**src/rtl/cpu_pkg.sv**
```systemverilog
// Shared CPU definitions: datapath widths, reset fetch address and the
// {pc, instruction} record that flows from fetch into the IF/ID buffer.
package cpu_pkg;

    localparam int ADDR_W = 32;
    localparam int DATA_W = 32;
    localparam logic [ADDR_W-1:0] RESET_PC = 32'h0000_0000;

    typedef struct packed {
        logic [ADDR_W-1:0] pc;
        logic [DATA_W-1:0] instr;
    } fetch_entry_t;

    // Sequential successor of a word address; wraps at the top of the space.
    function automatic logic [ADDR_W-1:0] next_pc(input logic [ADDR_W-1:0] pc);
        return pc + {{(ADDR_W-1){1'b0}}, 1'b1};
    endfunction

endpackage

```
**src/rtl/fetch_fifo.sv**
```systemverilog
// Small synchronous FIFO of fetch entries with a flush that wins over
// push and pop. Head entry is read straight out of the storage registers.
module fetch_fifo #(
    parameter int DEPTH = 4,
    parameter int PW    = $clog2(DEPTH),
    parameter int CW    = $clog2(DEPTH) + 1
) (
    input  logic                  clock,
    input  logic                  reset,
    input  logic                  flush_i,
    input  logic                  push_i,
    input  cpu_pkg::fetch_entry_t push_data_i,
    input  logic                  pop_i,
    output cpu_pkg::fetch_entry_t head_o,
    output logic [CW-1:0]         count_o
);
    import cpu_pkg::*;

    localparam logic [CW-1:0] FULL_L = CW'(DEPTH);

    fetch_entry_t  mem_q [DEPTH];
    logic [PW-1:0] head_q;
    logic [PW-1:0] head_d;
    logic [PW-1:0] tail_q;
    logic [PW-1:0] tail_d;
    logic [CW-1:0] count_q;
    logic [CW-1:0] count_d;
    logic          push_ok_s;
    logic          pop_ok_s;

    // Next pointer/occupancy values; flush clears everything at once.
    always_comb begin
        push_ok_s = push_i && (count_q != FULL_L);
        pop_ok_s  = pop_i && (count_q != {CW{1'b0}});
        head_d    = head_q;
        tail_d    = tail_q;
        count_d   = count_q;
        if (flush_i) begin
            head_d  = {PW{1'b0}};
            tail_d  = {PW{1'b0}};
            count_d = {CW{1'b0}};
        end else begin
            if (push_ok_s) begin
                tail_d = tail_q + PW'(1);
            end else begin
                tail_d = tail_q;
            end
            if (pop_ok_s) begin
                head_d = head_q + PW'(1);
            end else begin
                head_d = head_q;
            end
            case ({push_ok_s, pop_ok_s})
                2'b10:   count_d = count_q + CW'(1);
                2'b01:   count_d = count_q - CW'(1);
                default: count_d = count_q;
            endcase
        end
    end

    // Pointer and occupancy registers.
    always_ff @(posedge clock or posedge reset) begin
        if (reset) begin
            head_q  <= {PW{1'b0}};
            tail_q  <= {PW{1'b0}};
            count_q <= {CW{1'b0}};
        end else begin
            head_q  <= head_d;
            tail_q  <= tail_d;
            count_q <= count_d;
        end
    end

    // Entry storage; a flushed push is never written.
    always_ff @(posedge clock or posedge reset) begin
        if (reset) begin
            for (int i = 0; i < DEPTH; i++) begin
                mem_q[i] <= '0;
            end
        end else if (!flush_i && push_ok_s) begin
            mem_q[tail_q] <= push_data_i;
        end
    end

    assign head_o  = mem_q[head_q];
    assign count_o = count_q;

endmodule

```
**src/rtl/fetch_queue.sv**
```systemverilog
// Instruction fetch front end: owns the PC, issues one-cycle-latency reads
// to instruction memory and buffers {pc, instr} pairs for the IF/ID stage.
// A read is only issued when the FIFO is guaranteed room for its return,
// so the returning data never needs to be stalled.
module fetch_queue #(
    parameter int                        DEPTH    = 4,
    parameter int                        ADDR_W   = cpu_pkg::ADDR_W,
    parameter int                        DATA_W   = cpu_pkg::DATA_W,
    parameter logic [cpu_pkg::ADDR_W-1:0] RESET_PC = cpu_pkg::RESET_PC
) (
    input  logic                       clock,
    input  logic                       reset,
    input  logic                       redirect_valid,
    input  logic [ADDR_W-1:0]          redirect_pc,
    output logic                       imem_rd_en,
    output logic [ADDR_W-1:0]          imem_addr,
    input  logic [DATA_W-1:0]          imem_data,
    output logic                       out_valid,
    input  logic                       out_ready,
    output logic [ADDR_W-1:0]          out_pc,
    output logic [DATA_W-1:0]          out_instr,
    output logic [$clog2(DEPTH):0]     count
);
    import cpu_pkg::*;

    localparam int CW = $clog2(DEPTH) + 1;
    localparam logic [CW:0] DEPTH_L = (CW+1)'(DEPTH);

    logic [ADDR_W-1:0] fetch_pc_q;
    logic [ADDR_W-1:0] fetch_pc_d;
    logic              inflight_q;
    logic              inflight_d;
    logic [ADDR_W-1:0] inflight_pc_q;
    logic [ADDR_W-1:0] inflight_pc_d;

    logic              pop_s;
    logic              push_s;
    logic              issue_s;
    logic [CW:0]       occ_s;
    fetch_entry_t      push_entry_s;
    fetch_entry_t      head_s;
    logic [CW-1:0]     count_s;

    // Credit check, issue decision and next PC / in-flight tracking.
    always_comb begin
        pop_s  = out_valid && out_ready;
        push_s = inflight_q && !redirect_valid;
        // Occupancy after this cycle if nothing new is issued.
        occ_s  = {1'b0, count_s} + {{CW{1'b0}}, inflight_q} - {{CW{1'b0}}, pop_s};
        issue_s = !reset && !redirect_valid && (occ_s < DEPTH_L);
        fetch_pc_d    = fetch_pc_q;
        inflight_d    = 1'b0;
        inflight_pc_d = inflight_pc_q;
        if (redirect_valid) begin
            fetch_pc_d = redirect_pc;
            inflight_d = 1'b0;
        end else if (issue_s) begin
            fetch_pc_d    = next_pc(fetch_pc_q);
            inflight_d    = 1'b1;
            inflight_pc_d = fetch_pc_q;
        end else begin
            fetch_pc_d = fetch_pc_q;
            inflight_d = 1'b0;
        end
        push_entry_s.pc    = inflight_pc_q;
        push_entry_s.instr = imem_data;
    end

    // PC and in-flight read registers.
    always_ff @(posedge clock or posedge reset) begin
        if (reset) begin
            fetch_pc_q    <= RESET_PC;
            inflight_q    <= 1'b0;
            inflight_pc_q <= RESET_PC;
        end else begin
            fetch_pc_q    <= fetch_pc_d;
            inflight_q    <= inflight_d;
            inflight_pc_q <= inflight_pc_d;
        end
    end

    fetch_fifo #(
        .DEPTH (DEPTH)
    ) u_fifo (
        .clock       (clock),
        .reset       (reset),
        .flush_i     (redirect_valid),
        .push_i      (push_s),
        .push_data_i (push_entry_s),
        .pop_i       (pop_s),
        .head_o      (head_s),
        .count_o     (count_s)
    );

    assign imem_rd_en = issue_s;
    assign imem_addr  = fetch_pc_q;
    assign out_valid  = (count_s != {CW{1'b0}});
    assign out_pc     = head_s.pc;
    assign out_instr  = head_s.instr;
    assign count      = count_s;

endmodule

```
**config.mk**
```make
export PLATFORM = ihp-sg13g2
export DESIGN_NAME = fetch_queue
export DESIGN_NICKNAME = d
export VERILOG_FILES = /design/src/rtl/cpu_pkg.sv /design/src/rtl/fetch_fifo.sv /design/src/rtl/fetch_queue.sv
export SDC_FILE = /design/constraint.sdc
export NUM_CORES = 1
export LEC_CHECK = 0
export BUFFER_PORTS_ARGS = -buffer_cell sg13g2_buf_2
export CAP_MARGIN = 20
export CELL_PAD_IN_SITES_DETAIL_PLACEMENT = 0
export CELL_PAD_IN_SITES_GLOBAL_PLACEMENT = 2
export CORE_MARGIN = 20
export CORE_UTILIZATION = 44
export DETAILED_ROUTE_END_ITERATION = 8
export HOLD_SLACK_MARGIN = 0.03
export PLACE_DENSITY = 0.83
export SLEW_MARGIN = 20
export SYNTH_ARGS = -nofsm -noshare
export SYNTH_HDL_FRONTEND = slang
export SYNTH_SLANG_ARGS = --single-unit
```
**constraint.sdc**
```tcl
create_clock -name clock -period 6.5 [get_ports clock]
set_input_delay 0 -clock clock [delete_from_list [all_inputs] [get_ports clock]]
set_output_delay 0 -clock clock [all_outputs]
set_load 0.03 [all_outputs]
```
==> summary.md, run 1 <==
| Metric | Value |
|---|---|
| Status | complete, no violations |
| Port Buffer Count | 168 |
| Top post-synthesis cells by area | dfrbpq_1, mux2_1, mux4_1 |
| CP top delay family | simple AND/OR/NAND/NOR gates |
| Max-fanout violation count | 0 |
| Distinct cells, synth | 29 |
| Reg power frac | a little under three fifths |
| Post-synth net total | about 1.1k |
| Switching Power | approximately 1200 uW |
| Starting density of the core | a little under half |
| Utilization after layout | between 50% and 60% |
| Routed len/inst | between 30 and 40 um |
| Die area | slightly above 0.08 mm^2 |
| Global-route wire length before repair | 72,700 um |
| Worst-Skew Late Latency | about 330 ps |
| Yosys top cell by area | dfrbpq_1 |
| Max-slew violations | 0 |
| Syn Area/Cell | between 20 and 30 um^2 |
| DRT Metal2 WL | 24,600 um |
| Static leakage | 2.00 uW |
| Clock Power Share | 29.2% |
| Worst stage delay on the critical path | between 800 and 900 ps |
| Core ar. | approximately 0.06 mm^2 |
| Antenna violations before repair | 0 |
| Seq/Total Area, Yosys | 59.7% |
| Fin crit share | 42.0% |
| Root Driver | buf_8 |
| Max VDD drop | between 2 and 2.5 mV |
| DR pass1 iterations | 4 |
| Clock slew at reported path FFs | 30 ps |
| Slowest-stage cell, CP | nor4_1 |
| Most used DFF post-synth | dfrbpq_1 |
| Clk_skew | a little over 10 ps |
| Gr ovfl total | 0 |
| Most common cell in the netlist | dfrbpq_1 |
| Chip Width | 287 um |
| DRC violations left | 0 |
| Clock Tree Buf Depth | 3 |
| GRT Overall Usage | under 10% |
| Clk sinks | approximately 330 |
| Number of non-filler instances in the completed layout | between 1k and 1.5k |
| Data arrival, critical path | slightly below 3000 ps |
| Critical path endpoint category | flop |
| Vias in the first global route | slightly above 10k |
| I/O pin count | approximately 170 |
| Power Internal | roughly 4900 uW |
| DR iter-0 viols | 334 |
| CP required | between 6000 and 7000 ps |
| Worst Hold Class | input pin to flop |
| Post-route ant nets | 0 |
| Total wire length | 47,400 um |
| Top cell type's share of synthesized area | between 50% and 60% |
| Antenna Cells | 0 |
| Crit path top cell by count | buf_1 |
| Synth top cells by count | dfrbpq_1, mux2_1, mux4_1, o21ai_1 |
| Worst slew margin | between 60% and 70% |
| RSZ-0062 raised after global routing | no |
| Synthesis Warnings | 1 |
| Total chip power | between 6000 and 7000 uW |
| Tapcells | 0 |
| # setup viols final | 0 |
| Syn Std Cell Area | 0.0269 mm^2 |
| CP Cell Sequence | or2_1, o21ai_1, nor4_1, buf_1, buf_1, buf_1, mux2_1 |
| Final hold slack | roughly 210 ps |
| DR WL Metal3 | between 20,000 and 25,000 um |
| Inserted Clock Buffers | 50 |
| GP Congestion | 0.521 |
| Critical path class | flop to flop |
| Post-Syn Instances | approximately 1.0k |
| Synth Register Bits | between 300 and 400 |
| Net Sw Frac | 19.4% |
| Worst-margin pin slew | 989 ps |
| Length of routed Metal4 wiring | about 180 um |
| Via density | ~6.6 |
| Startpoint Class | flop |
| Critical Path Start | u_fifo.count_o[0]$_DFFE_PP0P_ |
| Max-cap violations | 0 |
| Via count of the routed design | 8,906 |
| Final hold violations | 0 |
| Final #Nets | ~1.4k |
| Buffers & Inverters on Critical Path | 3 |
| Synth-to-Final Area Change | 19.2% |
| Setup Total Neg Slack | 0 ps |
| Postcts setup bufs | 0 |
| Fmax | 366 MHz |
| RR Startpoint | u_fifo.count_o[0]$_DFFE_PP0P_ |
| TritonCTS clock tree | built |
| Final HPWL DP | around 35,000 um |
| Chip Height | 287 um |
| Largest net degree at the start of global routing | 9 |
| Pwr per Cell Area | between 150 and 200 mW/mm^2 |
| Worst-path maximum fanout | 8 |
| H-tree depth | 3 |
| Placement Rows | 64 |
| Placed Cells | about 1.2k |
| Hold Path Origin | redirect_pc[8] |
| Comb pwr share | 14.1% |
| Layout cell share with drive strength beyond 1 | 16.7% |
| Final min period | 2730 ps |
## placed cells by master, fill, tap and decap left out, types with 6 or more instances in the layout
cell type | Yosys | routed
buf_16 | 0 | 48
xor2_1 | 16 | 16
or4_1 | 16 | 16
a22oi_1 | 10 | 10
buf_8 | 4 | 9
inv_1 | 8 | 8
nand3_1 | 31 | 31
buf_2 | 23 | 168
dfrbpq_1 | 328 | 328
mux2_1 | 288 | 288
buf_1 | 29 | 137
nor2b_1 | 19 | 19
o21ai_1 | 36 | 36
and2_1 | 6 | 6
nor2_1 | 18 | 18
or2_1 | 10 | 10
nand2_1 | 31 | 31
mux4_1 | 64 | 64
nand4_1 | 13 | 13
dlygate4sd3_1 | 0 | 68
## flip-flops by register name (all words and copies together) (netlist names)
register,flops
u_fifo.mem_q,256
u_fifo.tail_q,2
u_fifo.head_q,2
imem_addr,32
u_fifo.count_o,3
inflight_q,1
inflight_pc_q,32
## repair_timing
action	CTS	global route
endpoints found under the hold margin	167	0
hold buffers	68	0
gates resized for setup	0	0
## final timing paths
path                                                       to  slack (ps)  cells after the start
min in group asynchronous        inflight_pc_q[7]$_DFFE_PP0P_         330                      3
worst min-delay path                 imem_addr[8]$_DFFE_PP0P_         210                      4
max in group asynchronous       u_fifo.mem_q[184]$_DFFE_PP0P_        4600                      9
worst max-delay path            u_fifo.mem_q[130]$_DFFE_PP0P_        3770                      7
worst max register to register  u_fifo.mem_q[130]$_DFFE_PP0P_        3770                      7
worst min register to register  u_fifo.mem_q[198]$_DFFE_PP0P_         310                      1
## worst reg2reg max path, stage by stage (launching register included)
cell and delay (ps):
dfrbpq_1 250, or2_1 160, o21ai_1 210, nor4_1 820, buf_1 380, buf_1 280, buf_1 300, mux2_1 220
## layout make-up
class,instances,area (um^2)
Sequential cell,328,16100
Inverter,8,43.5
Fill cell,2973,27700
Clock buffer,57,2390
Multi-Input combinational cell,585,9980
Timing Repair Buffer,373,3630
## power by group through the flow
stage          Sequential, uW  Combinational (uW)  Clock, uW
3_3_place_gp             3450                 837          0
3_5_place_dp             3450                 844          0
4_1_cts                  3430                 873       1770
2_1_floorplan            3450                 588          0
6_report                 3430                 854       1770
5_1_grt                  3470                 921       1850
## kinds of logic after synthesis
kind of cell,synth area share [%]
and+or+nand+nor,5.70
buffers and inverters,3.31
DFF,59.7
AOI/OAI and AO/OA,1.86
muxes,28.5
xor gates and xnor gates,1.02
## per-stage QoR
step / worst slack [ps] / area [um^2]
final: 3770 / 32100
after global routing: 3370 / 32100
after CTS: 3600 / 32100
after detailed placement: 3610 / 28600
after global placement: 3790 / 28600
after floorplan: 765 / 26900
## metal layers
| metal | share of wire [%] | GRT usage [%] | vias to the layer above |
|---|---|---|---|
| Metal1 | - | - | 4709 |
| Metal2 | 52 | 17.5 | 4156 |
| Metal3 | 48 | 12.9 | 41 |
| Metal4 | 0.37 | 0 | 0 |
| Metal5 | 0 | 0 | - |
Note: power is estimated with default switching activity, not from simulation.
==> inputs of run 2 (changes only) <==
ABC_AREA = 1   (was default)
CORE_UTILIZATION = 35   (was 44)
PLACE_DENSITY = 0.79   (was 0.83)
clock period = 2.4 ns   (was 6.5 ns; I/O delays follow)
==> run 2 against run 1 <==
  * Critical path depth grew 11
  * Count of clock-buffer cells in the layout stayed put
  * Worst hold slack gained 22 ps
  * Largest power group unchanged
==> summary.md, run 2 <==
| Metric | Value |
|---|---|
| Synth top cells by count | nand2_1, dfrbpq_1, o21ai_1, a21oi_1, buf_1 |
| CP top delay family | simple AND/OR/NAND/NOR gates |
| Placement Rows | 72 |
| Max-cap violations | 0 |
| Port Buffer Count | approximately 170 |
| Crit path top cell by count | nor3_2 |
| Slowest-stage cell, CP | dfrbpq_2 |
| Commonest non-fill, non-tap cell in the layout | nand2_1 |
| Final HPWL DP | 42,900 um |
| Mux share of post-synthesis cell area | 0.0676% |
| Buffers & Inverters on Critical Path | 3 |
| Utilization after layout | between 40 and 50% |
| Syn Area/Cell | ~16 um^2 |
| Final setup margin | ~80 ps |
| Core ar. | around 0.075 mm^2 |
| Final #Nets | around 2.1k |
| Seq/Total Area, Yosys | between 50% and 60% |
| Setup Total Neg Slack | 0 ps |
| Startpoint Class | flop |
| Critical path class | flop to flop |
| Tapcells | 0 |
| Worst-path maximum fanout | 4 |
| DR iter-0 viols | a little under 500 |
| Final min period | 2320 ps |
| Most common cell in the netlist | nand2_1 |
| Top cell type's share of synthesized area | about 60% |
| Syn Std Cell Area | between 0.02 and 0.03 mm^2 |
| Worst slew margin | about 85% |
| Antenna violations before repair | 0 |
| Post-synth net total | around 1.7k |
| TritonCTS clock tree | built |
| Static leakage | about 2.8 uW |
| Distinct cells, synth | 22 |
| Post-Syn Instances | approximately 1.6k |
| GP Congestion | 0.533 |
| Worst Setup Slack post-DPL | -38.9 ps |
| I/O pin count | approximately 170 |
| Metal2 Resource Use GR | 16.0% |
| Placed Instance Area | slightly below 0.03 mm^2 |
| Total wire length | 56,700 um |
| Die area | between 0.1 and 0.15 mm^2 |
| Worst stage delay on the critical path | approximately 190 ps |
| Inserted Clock Buffers | 50 |
| Clk_skew | about 9.1 ps |
| Synth-to-Final Area Change | 22.8% |
| Dominant combinational cell family by area after synthesis | compound AO/OA/AOI/OAI gates |
| Fraction of the mapped netlist area in compound gates | 18.8% |
| Synthesis Warnings | 1 |
| Grt Metal4 use | 0% |
| Via count of the routed design | 12.6k |
| Busiest grt layer | Metal2 |
| Top post-synthesis cells by area | dfrbpq_1, nand2_1, o21ai_1 |
| Chip Height | between 300 and 400 um |
| Largest net degree at the start of global routing | 9 |
| Layout cell share with drive strength beyond 1 | 12.6% |
| Clock slew at reported path FFs | roughly 30 ps |
| DR pass1 iterations | 4 |
| Max-fanout violation count | 0 |
| Routed len/inst | about 27 um |
| CP Cell Sequence | nand2_2, nor3_2, nand4_1, nor3_2, nand4_1, nor3_2, nand4_1, nor3_2, nand4_1, buf_2, nor3_2, nand3_1, buf_4, nor3_2, nand2_2, buf_1, nand2_1, o21ai_1 |
| Post-route ant nets | 0 |
| Fmax | between 400 and 500 MHz |
| Reg2Reg Setup Slack | approximately 80 ps |
| Fin crit share | between 90 and 100% |
| Global-route wire length before repair | 87,700 um |
| RSZ-0062 raised after global routing | yes |
| Top reg by flops | u_fifo.mem_q |
| Worst-Skew Late Latency | about 330 ps |
| Final hold violations | 0 |
| XOR/XNOR Fraction of Synth Area | less than 1% |
| Via density | a little over 6 |
| Gr ovfl total | 0 |
| Starting density of the core | approximately 36% |
| Most used DFF post-synth | dfrbpq_1 |
| Worst-margin pin slew | roughly 370 ps |
| CP required | 2610 ps |
| Total chip power | about 17,000 uW |
| Pwr per Cell Area | just over 500 mW/mm^2 |
| Data arrival, critical path | ~2500 ps |
| Simple-gate share of the synthesized area | approximately 15% |
| # setup viols final | 0 |
| Vias in the first global route | approximately 13k |
| Antenna Cells | 0 |
| Synth Register Bits | 328 |
| Chip Width | 317 um |
| DRC violations left | 0 |
| Clock Tree Buf Depth | 3 |
| Max VDD drop | 13.3 mV |
| GRT Overall Usage | slightly above 7% |
| Yosys top cell by area | dfrbpq_1 |
| Critical path endpoint category | flop |
| H-tree depth | 3 |
| Max-slew violations | 0 |
| Worst Hold Class | input pin to flop |
| Metal3 usage | between 10 and 15% |
| Max FFs per register | 256 |
| Most frequent cells in the layout | nand2_1, dfrbpq_1, o21ai_1 |
| Root Driver | buf_8 |
| Clk sinks | 328 |
| Status | complete, no violations |
| Design Area, Final | 0.0330 mm^2 |
[run 2: cell types whose count changed in the layout (fill, tap and decap cells not counted), sizes merged, moves of 10 or more]
cell and change:
mux2 -287, or4 -16, a22oi +80, nand2 +439, nor2b -19, buf +120, xor2 -16, a21oi +136
inv +99, mux4 -64, o21ai +271, or2 -10
[run 2: final cells by class]
| class | instances | area [um^2] |
|---|---|---|
| Timing Repair Buffer | 493 | 4600 |
| Clock buffer | 57 | 2390 |
| Inverter | 107 | 595 |
| Fill cell | 4546 | 42300 |
| Multi-Input combinational cell | 1091 | 9310 |
| Sequential cell | 328 | 16100 |
[run 2: final timing paths]
check | from | endpoint | depth (start not counted)
max | imem_addr[0]$_DFFE_PP0P_ | imem_addr[30]$_DFFE_PP0P_ | 18
min | redirect_pc[2] | imem_addr[2]$_DFFE_PP0P_ | 4
max reg2reg | imem_addr[0]$_DFFE_PP0P_ | imem_addr[30]$_DFFE_PP0P_ | 18
min reg2reg | inflight_pc_q[14]$_DFFE_PP0P_ | inflight_pc_q[14]$_DFFE_PP0P_ | 2
max in group asynchronous | reset | u_fifo.mem_q[137]$_DFFE_PP0P_ | 7
min in group asynchronous | reset | u_fifo.count_o[1]$_DFFE_PP0P_ | 4
[run 2: report_power, final]
| part | internal [uW] | switching [uW] | total (uW) |
|---|---|---|---|
| registers | 8820 | 379 | 9200 |
| clock network | 3160 | 1610 | 4780 |
| logic | 1060 | 2080 | 3140 |
| total | 13000 | 4070 | 17100 |
[run 2: logic make-up (layout without fill, tap and decap cells)]
family	Yosys count	in the layout
mux	1	1
buf+inv	228	657
xor+xnor	9	9
compound gates	538	538
simple gates	543	543
flops	328	328
[run 2: repair_timing]
item / CTS / global route
setup buffers: 3 / 11
hold buffers: 68 / 0
endpoints found under the hold margin: 168 / 0
setup endpoints to repair: 4 / 6
gates resized for setup: 0 / 7
pin swaps: 2 / 10
[run 2: routing by layer]
layer | part of all wire (%) | wire length (um)
Metal5 | 0 | 0
Metal3 | 50 | 28300
Metal4 | 0.81 | 460
Metal2 | 49 | 28000
[run 2: stage by stage]
stage	instances	hold slack [ps]
after floorplan	1647	131
after global placement	1937	197
after detailed placement	1937	201
after CTS	2065	185
after global routing	2076	193
final	2076	234
[run 2: worst reg2reg max path, stage by stage, from the launching register on]
cell and delay [ps]:
dfrbpq_2 190, nand2_2 60, nor3_2 80, nand4_1 170, nor3_2 160, nand4_1 190, nor3_2 130, nand4_1 160
nor3_2 140, nand4_1 110, buf_2 110, nor3_2 100, nand3_1 90, buf_4 100, nor3_2 140, nand2_2 80
buf_1 80, nand2_1 40, o21ai_1 50
==> inputs of run 3 (changes only) <==
PLACE_DENSITY = 0.78   (was 0.79)
SYNTH_HIERARCHICAL = 1   (was default)
==> run 3 against run 2 <==
  * The run now ends with setup timing unresolved
  * Clock power grew 7.3%
  * Fmax shrank 3.3%
  * Cell area grew 0.52%
  * Setup slack lost 80 ps
  * Synthesized area grew 2.0%
  * Highest routed layer is now Metal5
==> summary.md, run 3 <==
| Metric | Value |
|---|---|
| Post-route ant nets | 0 |
| # setup viols final | 1 |
| Gr ovfl total | 0 |
| Max VDD drop | about 46 mV |
| Layout cell share with drive strength beyond 1 | between 10% and 20% |
| TritonCTS clock tree | built |
| Tapcells | 0 |
| Antenna violations before repair | 0 |
| Critical path endpoint category | flop |
| Syn Std Cell Area | approximately 0.027 mm^2 |
| Chip Width | between 300 and 400 um |
| Worst-Skew Late Latency | ~280 ps |
| Worst slew margin | just under 90% |
| Clk_skew | slightly below 9 ps |
| Top post-synthesis cells by area | dfrbpq_1, nand2_1, o21ai_1 |
| Fill count | around 4.7k |
| Core ar. | ~0.077 mm^2 |
| Pwr per Cell Area | 527 mW/mm^2 |
| Worst Hold Class | input pin to flop |
| Final min period | ~2400 ps |
| Antenna Cells | 0 |
| Violated checks | setup timing |
| Synth Register Bits | 328 |
| Max-slew violations | 0 |
| Routed len/inst | 27.6 um |
| Slowest-stage cell, CP | dfrbpq_2 |
| Commonest non-fill, non-tap cell in the layout | nand2_1 |
| Final setup margin | -0.0997 ps |
| Port Buffer Count | between 150 and 200 |
| Post-synth net total | between 1.5k and 2k |
| Worst stage delay on the critical path | 190 ps |
| Placement Rows | 73 |
| Data arrival, critical path | about 2600 ps |
| Post-Syn Instances | 1,643 |
| Static leakage | approximately 2.9 uW |
| Inserted Clock Buffers | 50 |
| I/O pin count | 169 |
| Die area | ~0.1 mm^2 |
| Max-cap violations | 0 |
| Largest net degree at the start of global routing | 9 |
| Number of non-filler instances in the completed layout | approximately 2.1k |
| Vias in the first global route | about 13k |
| Synth top cells by count | nand2_1, dfrbpq_1, o21ai_1, a21oi_1, inv_1 |
| Most used DFF post-synth | dfrbpq_1 |
| Final #Nets | approximately 2.1k |
| Root Driver | buf_16 |
| Syn Area/Cell | ~17 um^2 |
| Top reg by flops | u_fifo/mem_q |
| Global-route wire length before repair | around 89,000 um |
| Synth-to-Final Area Change | 21.0% |
| Top cell type's share of synthesized area | approximately three fifths |
| Yosys top cell by area | dfrbpq_1 |
| Clock slew at reported path FFs | about 20 ps |
| Chip Height | roughly 320 um |
| RSZ-0062 raised after global routing | yes |
| Fin crit share | 100% |
| Clock Tree Buf Depth | 3 |
| Crit path top cell by count | nor3_2 |
| DR pass1 iterations | 4 |
| Via density | ~6 |
| Placed Cells | 1,925 |
| Critical path class | flop to flop |
| DRC violations left | 0 |
| Buffers & Inverters on Critical Path | 2 |
| Max-fanout violation count | 0 |
| Total wire length | around 57,000 um |
| H-tree depth | 3 |
| Clk sinks | 328 |
| Synthesis Warnings | 4 |
| DR iter-0 viols | 407 |
| Worst-margin pin slew | 310 ps |
| Via count of the routed design | 12.5k |
| Most frequent cells in the layout | nand2_1, dfrbpq_1, o21ai_1 |
| Most common cell in the netlist | nand2_1 |
| Seq/Total Area, Yosys | roughly 59% |
| Worst-path maximum fanout | 4 |
| Status | finished, violations left |
| GRT Overall Usage | under 10% |
| Fmax | 417 MHz |
| Final HPWL DP | around 43,000 um |
| Distinct cells, synth | 28 |
| Max FFs per register | 256 |
| Starting density of the core | between 30 and 40% |
| Startpoint Class | flop |
| CP required | roughly 2600 ps |
| Final hold violations | 0 |
| Worst Setup Slack post-DPL | -93.2 ps |
| GP Congestion | about 0.53 |
| CP Cell Sequence | nand2_2, nor3_2, nand4_1, nor3_2, nand4_1, nor3_2, nand4_1, nor3_2, nand4_1, nor3_2, nand3_1, buf_4, nor3_2, buf_1, nor2_1, o21ai_1, nand2_1 |
| CP top delay family | simple AND/OR/NAND/NOR gates |
-- run 3: where the power goes --
group	internal [uW]	switching [uW]	total [uW]
clock	3450	1680	5130
combinational	1080	2150	3230
sequential	8730	381	9110
total	13300	4210	17500
-- run 3: layer usage --
| layer | up-vias | track usage (%) | wire length, um |
|---|---|---|---|
| Metal1 | 6635 | - | - |
| Metal3 | 67 | 13.0 | 28500 |
| Metal4 | 2 | 0 | 355 |
| Metal2 | 5784 | 16.0 | 28200 |
| Metal5 | - | 0 | 2 |
-- run 3: timing repair --
item	4_1_cts	5_1_grt
cloned	0	0
pin swaps	3	12
setup endpoints to repair	5	7
hold endpoints to repair	163	0
gates resized for setup	0	3
hold buffers	70	0
setup buffers	3	13
-- run 3: final cells by class --
class	instances	area [um^2]	area share (%)
Sequential cell	328	16100	48.5
Multi-Input combinational cell	1092	9400	28.4
Timing Repair Buffer	487	4510	13.6
Clock buffer	57	2590	7.80
Inverter	104	577	1.74
-- run 3: tightest hold or removal path, delay by kind of cell --
family	cells	cell delay, ps
simple gates	1	60
buf+inv	2	260
-- run 3: stage by stage --
step | utilization, % | hold WS [ps] | total power (uW) | setup TNS, ps | area [um^2]
floorplan | - | 131 | 11100 | -1370 | 27400
CTS | 42.9 | 54.1 | 17600 | 0 | 33000
detailed placement | 38.0 | 202 | 12400 | -289 | 29300
global route | 43.0 | 61.6 | 18200 | -1070 | 33100
global placement | 38.0 | 200 | 12400 | -14.1 | 29300
finish | 43.0 | 77.0 | 17500 | -0.0997 | 33100
-- run 3: path summary, 6_finish.rpt --
path                                               from                       endpoint  slack [ps]  cells after the start
max in group asynchronous                         reset   u_fifo/mem_q[91]$_DFFE_PP0P_        1120                      7
setup reg to reg               imem_addr[0]$_DFFE_PP0P_      imem_addr[29]$_DFFE_PP0P_        -0.1                     17
hold / removal                           redirect_valid   u_fifo/head_q[0]$_DFFE_PP0P_          80                      3
hold reg to reg            inflight_pc_q[7]$_DFFE_PP0P_   inflight_pc_q[7]$_DFFE_PP0P_         280                      2
min in group asynchronous                         reset  u_fifo/mem_q[109]$_DFFE_PP0P_         390                      3
setup / recovery               imem_addr[0]$_DFFE_PP0P_      imem_addr[29]$_DFFE_PP0P_        -0.1                     17
-- run 3: cells by family (layout without fill, tap and decap cells) --
logic type,count (synthesis),after routing,synth area share (%)
AOI/OAI and AO/OA,529,529,18.1
DFF,328,328,58.7
and+or+nand+nor,548,548,15.3
xor gates and xnor gates,7,7,0.371
buffers and inverters,223,648,7.01
muxes,8,8,0.537
